File: src/rtl/demux_1to8_frame.sv
// demux_1to8_frame: steers valid/ready words into 8 lane registers and presents
// the full frame on out_data until the consumer acknowledges it.
module demux_1to8_frame #(
  parameter int DATA_W = 3,
  parameter int LANES  = 8
) (
  input  logic                    clk,
  input  logic                    rst_n,
  input  logic                    in_valid,
  output logic                    in_ready,
  input  logic [DATA_W-1:0]       in_data,
  input  logic [2:0]              in_sel,
  input  logic                    seq_mode,
  input  logic                    clr,
  output logic [LANES*DATA_W-1:0] out_data,
  output logic [LANES-1:0]        lane_mask,
  output logic [2:0]              slot,
  output logic                    frame_valid,
  input  logic                    frame_ready
);
  typedef enum logic {FILL, HOLD} state_t;
  state_t                    state_q, state_d;
  logic [LANES*DATA_W-1:0]   data_q, data_d;
  logic [LANES-1:0]          mask_q, mask_d;
  logic [2:0]                slot_q, slot_d;
  logic                      fv_q, fv_d, rdy_q, rdy_d;
  logic [2:0]                lane;
  logic                      acc;
  assign lane = seq_mode ? slot_q : in_sel;
  assign acc  = in_valid & rdy_q;
  always_ff @(posedge clk or negedge rst_n) begin
    if (!rst_n) begin
      state_q <= FILL;
      data_q  <= '0;
      mask_q  <= '0;
      slot_q  <= '0;
      fv_q    <= 1'b0;
      rdy_q   <= 1'b0;
    end else begin
      state_q <= state_d;
      data_q  <= data_d;
      mask_q  <= mask_d;
      slot_q  <= slot_d;
      fv_q    <= fv_d;
      rdy_q   <= rdy_d;
    end
  end
  // in_ready is re-asserted every FILL cycle, which also gives the post-reset rise.
  always_comb begin
    state_d = state_q;
    data_d  = data_q;
    mask_d  = mask_q;
    slot_d  = slot_q;
    fv_d    = fv_q;
    rdy_d   = rdy_q;
    if (clr) begin
      state_d = FILL;
      mask_d  = '0;
      slot_d  = '0;
      fv_d    = 1'b0;
      rdy_d   = 1'b1;
    end else if (state_q == FILL) begin
      rdy_d = 1'b1;
      if (acc) begin
        data_d[lane*DATA_W +: DATA_W] = in_data;
        mask_d[lane]                  = 1'b1;
        slot_d                        = seq_mode ? slot_q + 3'd1 : slot_q;
        if (&mask_d) begin
          state_d = HOLD;
          fv_d    = 1'b1;
          rdy_d   = 1'b0;
        end
      end
    end else if (frame_ready) begin
      state_d = FILL;
      mask_d  = '0;
      slot_d  = '0;
      fv_d    = 1'b0;
      rdy_d   = 1'b1;
    end
  end
  assign out_data    = data_q;
  assign lane_mask   = mask_q;
  assign slot        = slot_q;
  assign frame_valid = fv_q;
  assign in_ready    = rdy_q;
endmodule

File: config.mk
export PLATFORM = asap7
export DESIGN_NAME = demux_1to8_frame
export DESIGN_NICKNAME = d
export VERILOG_FILES = /design/src/rtl/demux_1to8_frame.sv
export SDC_FILE = /design/constraint.sdc
export NUM_CORES = 1
export LEC_CHECK = 0
export BUFFER_PORTS_ARGS = -buffer_cell BUFx2_ASAP7_75t_R
export CORE_ASPECT_RATIO = 1.4
export CORE_MARGIN = 1
export CORE_UTILIZATION = 59
export CORNER = BC
export DETAILED_ROUTE_END_ITERATION = 10
export PLACE_DENSITY = 0.95
export SLEW_MARGIN = 20
export SYNTH_ARGS = -nofsm -noshare
export SYNTH_HDL_FRONTEND = slang
export SYNTH_SLANG_ARGS = --single-unit
File: constraint.sdc
# times in ps, capacitances in fF
create_clock -name clk -period 270 [get_ports clk]
set_input_delay 40.5 -clock clk [delete_from_list [all_inputs] [get_ports clk]]
set_output_delay 40.5 -clock clk [all_outputs]
set_load 2 [all_outputs]
==> key figures, run 1 <==
Global routing
  – Global-route wire length before repair: 902 um
  – Vias in the first global route: around 2000
  – Total Routing Usage GR: 8.89%
  – Largest net degree at the start of global routing: 39
  – Aggregate global routing overflow: 0

Timing
  – Min Tclk post-route: ~200 ps
  – Final worst-path cycle share: 74.3%
  – Max Clk Rate: ~5000 MHz
  – Setup TNS Final: 0 ps
  – Worst rel slew slack: around three fifths
  – RSZ-0062 raised after global routing: false
  – Worst Clk Skew: 3.96 ps
  – Hold Fails Final Rpt: 0
  – Actual slew at the worst max-slew pin: 126 ps
  – # setup viols final: 0
  – Fin Hold WS: ~16 ps
  – Final Slew Violations: 0
  – Final worst slack: 69.4 ps

Routing
  – Via density: 6.01
  – DR iter-0 viols: 56
  – # DRC: 0
  – First-pass iteration count of the detailed router: 4
  – Post-route antenna net violation count: 0
  – Vias post-DR: about 2100
  – Post-Route WL: 544 um
  – WL/cell: 1.55 um

CTS
  – Cts bufs inserted: 5
  – H-tree Lvls: 2
  – Worst-path clk slew: 26 ps
  – CTS root buf: BUFx2
  – Post-CTS Resized: 0
  – Clk Latency, worst-skew pair: ~39 ps
  – CTS max path bufs: 2
  – CTS Sinks: 38
  – Cts hold-fix bufs: 0
  – CTS tree: built
  – Setup bufs post-CTS: 0

Finish
  – Net count reported at finish: 303
  – Utilization after layout: between 70% and 80%
  – Most common cell after layout, fill and taps aside: BUFx2
  – Fill count: approximately 270
  – Layout cell share with drive strength beyond 1: slightly below 30%
  – Footprint of the multi-input gates: ~11 sq um
  – Register area: 14.4 sq um
  – Area growth from synthesis to layout: 23.4%
  – Final instance area: 35.3 sq um
  – Most frequent cells in the layout: BUFx2, INVx1, DFFASRHQNx1, TIEHIx1, AO21x1
  – Diodes inserted: 0

Critical path
  – Worst r2r dst: lane_mask[2]
  – Reg2reg path depth: 5
  – Data required time of the worst path: 296 ps
  – WS Path Type: register to register
  – Crit-path max FO: 8
  – R2R Setup Slk: 69 ps
  – Reg-to-reg startpoint: in_ready
  – Crit path launch type: register
  – Worst Path Arrival: roughly 230 ps
  – Critical Path Sink Type: register

Hold path
  – HP Class: input pin to asynchronous set/reset pin

Placement
  – Worst slack at placement: roughly 47 ps
  – Post-DP Area: 34.7 sq um
  – Port Buf Inserts: 48
  – GPL Wtd Cong: just over 0.5
  – Post-DP HPWL: between 400 and 500 um

Synth
  – Cell variety after synth: 33
  – Post-Synthesis Cell Area: 28.6 sq um
  – Sequential area share after synthesis: 50.4%
  – Compound-Gate Fraction of Synth Area: 19.1%
  – Post-synthesis adder-cell area fraction: 0%
  – Post-Syn Instances: 207
  – Synth async-reset ratio: 100%
  – Synth Register Bits: 38
  – Area share of and/or/nand/nor cells after synthesis: 19.8%
  – Mean Syn Cell Area: ~0.14 sq um
  – Warnings, synthesis: 1
  – XOR/XNOR Fraction of Synth Area: less than 1%
  – Largest family of logic cells by synthesized area: simple AND/OR/NAND/NOR gates
  – Main flop type after synthesis: DFFASRHQNx1

Floorplan
  – Num rows: 30
  – Chip height: approximately 10 um
  – Chip Width: 7.88 um
  – # IOs: between 40 and 50
  – DIE AREA: 80.7 sq um
  – CORE AREA: 47.2 sq um
  – Initial Util: approximately three fifths

Pwr
  – Pwr dens: 15400 nW/um^2
  – Static leakage: 16.0 nW
  – Maximum VDD drop: ~6 mV

Job
  – Max-cap violations: 0

Outcome
  – Status: complete, no violations
[layout make-up]
class	count	share of cell area (%)
clock inverters	1	0.207
well taps	60	4.96
tie cells	38	4.71
repair buffers	49	10.2
flip-flops and latches	38	40.8
clock buffers	7	1.45
inverters	44	5.62
multi-input cells	115	32.0
[where the power goes]
part | switching [mW] | internal [mW]
registers | 0.0288 | 0.220
logic | 0.0950 | 0.0923
clock network | 0.0688 | 0.0364
total | 0.193 | 0.349
[registers in the layout, summed over array words and instances, names as in the netlist]
register / count
slot: 3
state_q: 1
in_ready: 1
frame_valid: 1
out_data: 24
lane_mask: 8
[routing by layer]
layer,wire length [um],track usage (%)
M4,62,2.83
M5,28,3.19
M7,0,0
M6,0,0
M3,288,18.8
M2,165,18.6
[metrics by stage]
step / instances / power, mW
CTS: 352 / 0.542
detailed placement: 344 / 0.441
global route: 352 / 0.559
finish: 352 / 0.542
global placement: 344 / 0.439
floorplan: 244 / 0.376
[critical path: stages (launching register included)]
cell and delay, ps:
DFFASRHQNx1 56, INVx4 8, AND4x2 36, AND2x2 24, AND3x1 35, OA211x2 26
[worst max-delay path by stage]
stage                  start            to  slack [ps]  depth (start not counted)
floorplan           in_ready   frame_valid          80                          7
finish              in_ready  lane_mask[2]          69                          5
CTS                 in_ready  lane_mask[2]          71                          5
global route         slot[0]   frame_valid          64                          6
global placement         clr  lane_mask[2]          50                          6
detailed placement       clr  lane_mask[2]          47                          6
[Yosys cell counts (2+ instances only)]
cell type | number | area, sq um
OAI21x1 | 3 | 0.350
OR5x1 | 2 | 0.233
AO21x2 | 5 | 0.510
OR3x1 | 2 | 0.175
AO21x1 | 27 | 2.36
BUFx6f | 2 | 0.292
NOR2x1 | 21 | 1.84
BUFx2 | 5 | 0.365
AO32x1 | 3 | 0.350
OA211x2 | 8 | 0.933
AOI21x1 | 4 | 0.467
AND3x1 | 17 | 1.49
AND2x2 | 6 | 0.525
DFFASRHQNx1 | 38 | 14.4
INVx1 | 42 | 1.84
NAND2x1 | 5 | 0.437
[cell families after synthesis]
| kind of cell | after synthesis |
|---|---|
| AOI/OAI and AO/OA | 53 |
| DFF | 38 |
| other | 1 |
| xor gates and xnor gates | 1 |
| buffers and inverters | 53 |
| and+or+nand+nor | 61 |
(Power assumes the default switching activity.)
==> run 2, diff against run 1 <==
--- a/config.mk
+++ b/config.mk
@@ -8,10 +8,10 @@
 export BUFFER_PORTS_ARGS = -buffer_cell BUFx2_ASAP7_75t_R
 export CORE_ASPECT_RATIO = 1.4
 export CORE_MARGIN = 1
-export CORE_UTILIZATION = 59
+export CORE_UTILIZATION = 49
 export CORNER = BC
 export DETAILED_ROUTE_END_ITERATION = 10
-export PLACE_DENSITY = 0.95
+export PLACE_DENSITY = 0.87
 export SLEW_MARGIN = 20
 export SYNTH_ARGS = -nofsm -noshare
 export SYNTH_HDL_FRONTEND = slang
==> constraint.sdc (replaced) <==
# times in ps, capacitances in fF
create_clock -name clk -period 165 [get_ports clk]
set_input_delay 24.75 -clock clk [delete_from_list [all_inputs] [get_ports clk]]
set_output_delay 24.75 -clock clk [all_outputs]
set_load 2 [all_outputs]
==> key figures, run 2 (synthesis gave the netlist of run 1 again) <==
Finish
  – Most frequent cells in the layout: BUFx2, INVx1, DFFASRHQNx1, TIEHIx1
  – Register area: 14.4 sq um (unchanged)
  – Final instance area: 40.3 sq um (+14%)
  – Fill count: 276 (+3.4%)
  – Post-Layout Cell Count: 392 (+11%)
  – Net count reported at finish: 337 (+11%)
  – Layout cell share with drive strength beyond 1: 41.1% (+12 points)
  – Most common cell after layout, fill and taps aside: BUFx2
  – Diodes inserted: 0 (unchanged)
  – Footprint of the multi-input gates: 12.4 sq um (+9.4%)
  – Area growth from synthesis to layout: 41.0%
  – Utilization after layout: 70.4% (-4.3 points)
  – Max reg flops: 24 (unchanged)

Placement
  – Post-DP Area: 37.5 sq um (+8.1%)
  – GPL Wtd Cong: 0.508 (-1.1%)
  – Placed Cells: 376 (+9.3%)
  – Post-DP HPWL: 464 um (+9.0%)
  – Port Buf Inserts: 48 (unchanged)

Global routing
  – Aggregate global routing overflow: 0 (unchanged)
  – Total Routing Usage GR: 9.11% (+0.22 points)
  – Vias in the first global route: 2271 (+11%)
  – Global-route wire length before repair: 1060 um (+17%)
  – Largest net degree at the start of global routing: 39 (unchanged)

Pwr
  – Pwr dens: 24800 nW/um^2 (+62%)
  – Static leakage: 21.3 nW (+33%)
  – Total chip power: 1.00 mW (+85%)
  – Maximum VDD drop: 6.12 mV (-0.99%)

Floorplan
  – # IOs: 49 (unchanged)
  – Chip Width: 8.46 um (+7.3%)
  – Num rows: 33 (+10%)
  – CORE AREA: 57.3 sq um (+21%)
  – Chip height: 11.0 um (+7.8%)
  – Initial Util: 49.9% (-11 points)
  – DIE AREA: 93.3 sq um (+16%)

CTS
  – CTS root buf: BUFx2
  – CTS tree: built
  – CTS max path bufs: 2 (unchanged)
  – CTS Sinks: 38 (unchanged)
  – Worst-path clk slew: 26 ps (about the same)
  – H-tree Lvls: 2 (unchanged)
  – Cts hold-fix bufs: 0 (unchanged)
  – Clk Latency, worst-skew pair: 39 ps (about the same)
  – Cts bufs inserted: 5 (unchanged)

Timing
  – # setup viols final: 35 (+35)
  – Worst Clk Skew: 4.10 ps (+0.141 ps)
  – RSZ-0062 raised after global routing: true
  – Min Tclk post-route: 184 ps (-16.2 ps)
  – Final worst-path cycle share: 112% (+37 points)
  – Final worst slack: -19.4 ps (-88.8 ps)
  – Final Slew Violations: 0 (unchanged)
  – Max Clk Rate: 5420 MHz (+8.8%)
  – Actual slew at the worst max-slew pin: 130 ps (+4.58 ps)
  – Hold Fails Final Rpt: 0 (unchanged)
  – Worst rel slew slack: 59.3% (-1.4 points)

Routing
  – M2 wire length: 190 um (+15%)
  – WL/cell: 1.66 um (+7.3%)
  – Post-route antenna net violation count: 0 (unchanged)
  – M3 WL: 364 um (+26%)
  – Vias post-DR: 2311 (+9.3%)
  – WL M4: 64 um (+3.2%)
  – Post-Route WL: 650 um (+19%)
  – First-pass iteration count of the detailed router: 4 (unchanged)
  – # DRC: 0 (unchanged)
  – Via density: 5.90 (-1.9%)
  – DR iter-0 viols: 62 (+11%)

Critical path
  – Crit-path max FO: 5 (-3)
  – Critical Path Sink Type: register
  – Crit path buffers/inverters: 2 (+1)
  – Data required time of the worst path: 191 ps (-105 ps)
  – Cell at the slowest stage of the critical path: DFFASRHQNx1
  – Crit path launch type: register
  – Crit path largest cell delay: 55 ps (-2 ps)
  – Cell depth of the worst setup path: 6 (+1)
  – Most frequent CP cell: AND2x2
  – WS Path Type: register to register
  – Reg-to-reg startpoint: in_ready
  – Largest delay share family, worst path: simple AND/OR/NAND/NOR gates
  – Worst-path cell chain: INVx4 > AND4x2 > AND2x2 > BUFx3 > AND2x2 > OA211x2
  – Reg2reg path depth: 6 (+1)
  – Worst setup startpoint: in_ready
  – Worst r2r dst: lane_mask[3]
  – R2R Setup Slk: -19 ps (-89 ps)
  – Worst Path Arrival: 210 ps (-16 ps)
  – Critical path capture point: lane_mask[3]

Outcome
  – Status: finished, violations left
  – Failing checks: setup timing

Hold path
  – HP Class: input pin to asynchronous set/reset pin

Job
  – Max-cap violations: 0 (unchanged)
run 2: how the worst min path moves through the flow:
stage,endpoint,cells past startpoint
after floorplan,frame_valid,0
after global placement,out_data[21],2
after detailed placement,out_data[21],2
after CTS,out_data[18],1
after global routing,out_data[13],2
final,out_data[18],1
run 2: per-layer routing:
layer,part of all wire (%),global-route usage [%],up-vias
M6,0,0,0
M7,0,0,-
M3,56,20.1,189
M1,-,-,867
M5,4.8,4.20,0
M2,29,17.6,1219
M4,9.8,2.34,36
run 2: worst reg2reg max path, stage by stage, from the launching register on:
cell	delay [ps]
DFFASRHQNx1	55
INVx4	9
AND4x2	34
AND2x2	22
BUFx3	15
AND2x2	18
OA211x2	20
run 2: repair_timing:
| action | CTS | global route |
|---|---|---|
| pin swaps | 9 | 1 |
| setup buffers | 6 | 2 |
| gates resized for setup | 15 | 5 |
| setup endpoints to repair | 37 | 35 |
run 2: stage by stage:
step                hold WS [ps]  TNS [ps]  setup WS [ps]
floorplan                   7.85      -183          -22.8
global placement            48.0      -216          -15.3
detailed placement          48.1      -292          -18.2
CTS                         4.98      -244          -14.8
global route                3.82      -445          -23.0
finish                      1.64      -339          -19.4
run 2: report_power, final:
part	internal, mW	total [mW]	switching (mW)
registers	0.360	0.411	0.0502
clock network	0.126	0.246	0.119
logic	0.177	0.345	0.168
run 2: final cells by class:
type                    count  share of cell area, %
clock buffers               7                   2.06
repair buffers             83                   17.4
flip-flops and latches     38                   35.7
inverters                  44                   5.03
tie cells                  38                   4.12
well taps                  66                   4.77
multi-input cells         115                   30.7
clock inverters             1                  0.181
==> run 3, diff against run 2 <==
--- a/config.mk
+++ b/config.mk
@@ -12,6 +12,7 @@
 export CORNER = BC
 export DETAILED_ROUTE_END_ITERATION = 10
 export PLACE_DENSITY = 0.87
+export SETUP_SLACK_MARGIN = 10.0
 export SLEW_MARGIN = 20
 export SYNTH_ARGS = -nofsm -noshare
 export SYNTH_HDL_FRONTEND = slang
==> key figures, run 3 (synthesis gave the netlist of run 1 again) <==
Finish
  – Fill count: 289 (+4.7%)
  – Final instance area: 39.7 sq um (-1.6%)
  – Most common cell after layout, fill and taps aside: BUFx2
  – Max reg flops: 24 (unchanged)
  – Layout cell share with drive strength beyond 1: 39.3% (-1.8 points)
  – Area growth from synthesis to layout: 38.8%
  – Most frequent cells in the layout: BUFx2, INVx1, DFFASRHQNx1, TIEHIx1, AO21x1
  – Diodes inserted: 0 (unchanged)
  – Net count reported at finish: 334 (-0.89%)
  – Utilization after layout: 69.3% (-1.1 points)

Pwr
  – Maximum VDD drop: 5.08 mV (-17%)
  – Pwr dens: 25000 nW/um^2 (+0.48%)
  – Total chip power: 0.990 mW (-1.1%)
  – Static leakage: 20.7 nW (-2.8%)

Floorplan
  – DIE AREA: 93.3 sq um (unchanged)
  – Chip height: 11.0 um (unchanged)
  – CORE AREA: 57.3 sq um (unchanged)
  – # IOs: 49 (unchanged)
  – Num rows: 33 (unchanged)
  – Chip Width: 8.46 um (unchanged)
  – Initial Util: 49.9% (unchanged)

Critical path
  – Worst Path Arrival: 209 ps (about the same)
  – Worst-path cell chain: NAND2x1 > OAI21x1 > BUFx3 > OAI21x1 > AO21x1 > AOI211x1 > BUFx3 > AOI21x1
  – Crit-path max FO: 4 (-1)
  – Cell at the slowest stage of the critical path: DFFASRHQNx1
  – WS Path Type: register to register
  – Critical Path Sink Type: register
  – Crit path launch type: register
  – Data required time of the worst path: 191 ps (about the same)
  – Largest delay share family, worst path: compound AO/OA/AOI/OAI gates
  – Crit path buffers/inverters: 2 (unchanged)
  – Crit path largest cell delay: 49 ps (-6 ps)

Timing
  – Max Clk Rate: 5460 MHz (+0.72%)
  – RSZ-0062 raised after global routing: true
  – Final worst slack: -18.1 ps (+1.32 ps)
  – Worst Clk Skew: 3.94 ps (-0.158 ps)
  – Final worst-path cycle share: 111% (-0.80 points)
  – Final Slew Violations: 0 (unchanged)
  – Hold Fails Final Rpt: 0 (unchanged)
  – # setup viols final: 35 (unchanged)
  – Worst rel slew slack: 55.5% (-3.8 points)
  – Actual slew at the worst max-slew pin: 142 ps (+12.0 ps)
  – Min Tclk post-route: 183 ps (-1.32 ps)

CTS
  – CTS max path bufs: 2 (unchanged)
  – Cts bufs inserted: 5 (unchanged)
  – Cts hold-fix bufs: 0 (unchanged)
  – Worst-path clk slew: 27 ps (about the same)
  – H-tree Lvls: 2 (unchanged)
  – CTS Sinks: 38 (unchanged)
  – CTS tree: built
  – Clk Latency, worst-skew pair: 39 ps (about the same)
  – CTS root buf: BUFx2

Global routing
  – Aggregate global routing overflow: 0 (unchanged)
  – Largest net degree at the start of global routing: 39 (unchanged)
  – Global-route wire length before repair: 980 um (-7.5%)
  – Vias in the first global route: 2182 (-3.9%)
  – Total Routing Usage GR: 8.35% (-0.76 points)

Routing
  – DR iter-0 viols: 29 (-53%)
  – # DRC: 0 (unchanged)
  – WL/cell: 1.59 um (-4.2%)
  – Via density: 5.87 (-0.41%)
  – First-pass iteration count of the detailed router: 2 (-2)
  – Vias post-DR: 2284 (-1.2%)
  – Post-Route WL: 618 um (-4.9%)
  – Post-route antenna net violation count: 0 (unchanged)

Placement
  – Post-DP Area: 37.3 sq um (-0.58%)
  – Post-DP HPWL: 449 um (-3.2%)
  – Port Buf Inserts: 48 (unchanged)
  – GPL Wtd Cong: 0.509 (+0.12%)

Outcome
  – Status: finished, violations left
  – Failing checks: setup timing

Hold path
  – HP Class: input pin to asynchronous set/reset pin

Job
  – Max-cap violations: 0 (unchanged)
[run 3: changes by cell type in the layout (fill, tap and decap cells not counted), sizes merged]
cell / change
BUF: -3
[run 3: report_power, final]
group	switching [mW]	internal, mW	total [mW]
logic	0.164	0.171	0.336
clock network	0.120	0.126	0.246
registers	0.0481	0.360	0.409
[run 3: area by class of cell]
class | count | area [sq um] | area share, %
Multi-Input combinational cell | 115 | 12.0 | 30.3
Inverter | 44 | 2.04 | 5.15
Clock inverter | 1 | 0.0729 | 0.184
Tap cell | 66 | 1.92 | 4.85
Clock buffer | 7 | 0.831 | 2.09
Sequential cell | 38 | 14.4 | 36.3
Timing Repair Buffer | 80 | 6.72 | 16.9
Tie cell | 38 | 1.66 | 4.19
[run 3: stage by stage]
| stage | hold slack [ps] | setup WS, ps | std cells | setup TNS [ps] |
|---|---|---|---|---|
| after CTS | 3.76 | -17.0 | 386 | -249 |
| after global placement | 48.0 | -15.8 | 373 | -194 |
| after global routing | 2.43 | -21.9 | 389 | -391 |
| final | 0.129 | -18.1 | 389 | -299 |
| after detailed placement | 48.2 | -17.6 | 373 | -226 |
| after floorplan | 7.85 | -22.8 | 244 | -186 |
[run 3: final timing paths]
check	cells past startpoint	slack [ps]	endpoint	startpoint
worst max register to register	8	-18	in_ready	slot[2]
min in group clk	2	5	out_data[3]	in_data[0]
max in group asynchronous	1	129	lane_mask[4]	rst_n
worst max-delay path	8	-18	in_ready	slot[2]
worst min-delay path	1	0.1	out_data[10]	rst_n
worst min register to register	2	49	out_data[10]	out_data[10]
[run 3: per-layer routing]
layer	wire (um)	GRT usage, %	vias up
M4	63	2.20	33
M5	36	4.01	0
M6	0	0	0
M3	323	17.5	166
M2	195	17.2	1224
M1	-	-	861
M7	0	0	-
[run 3: timing repair]
action / 4_1_cts / 5_1_grt
pin swaps: 8 / 9
gates resized for setup: 10 / 3
endpoints found under the setup margin: 38 / 39
setup buffers: 5 / 3
gates cloned: 0 / 0
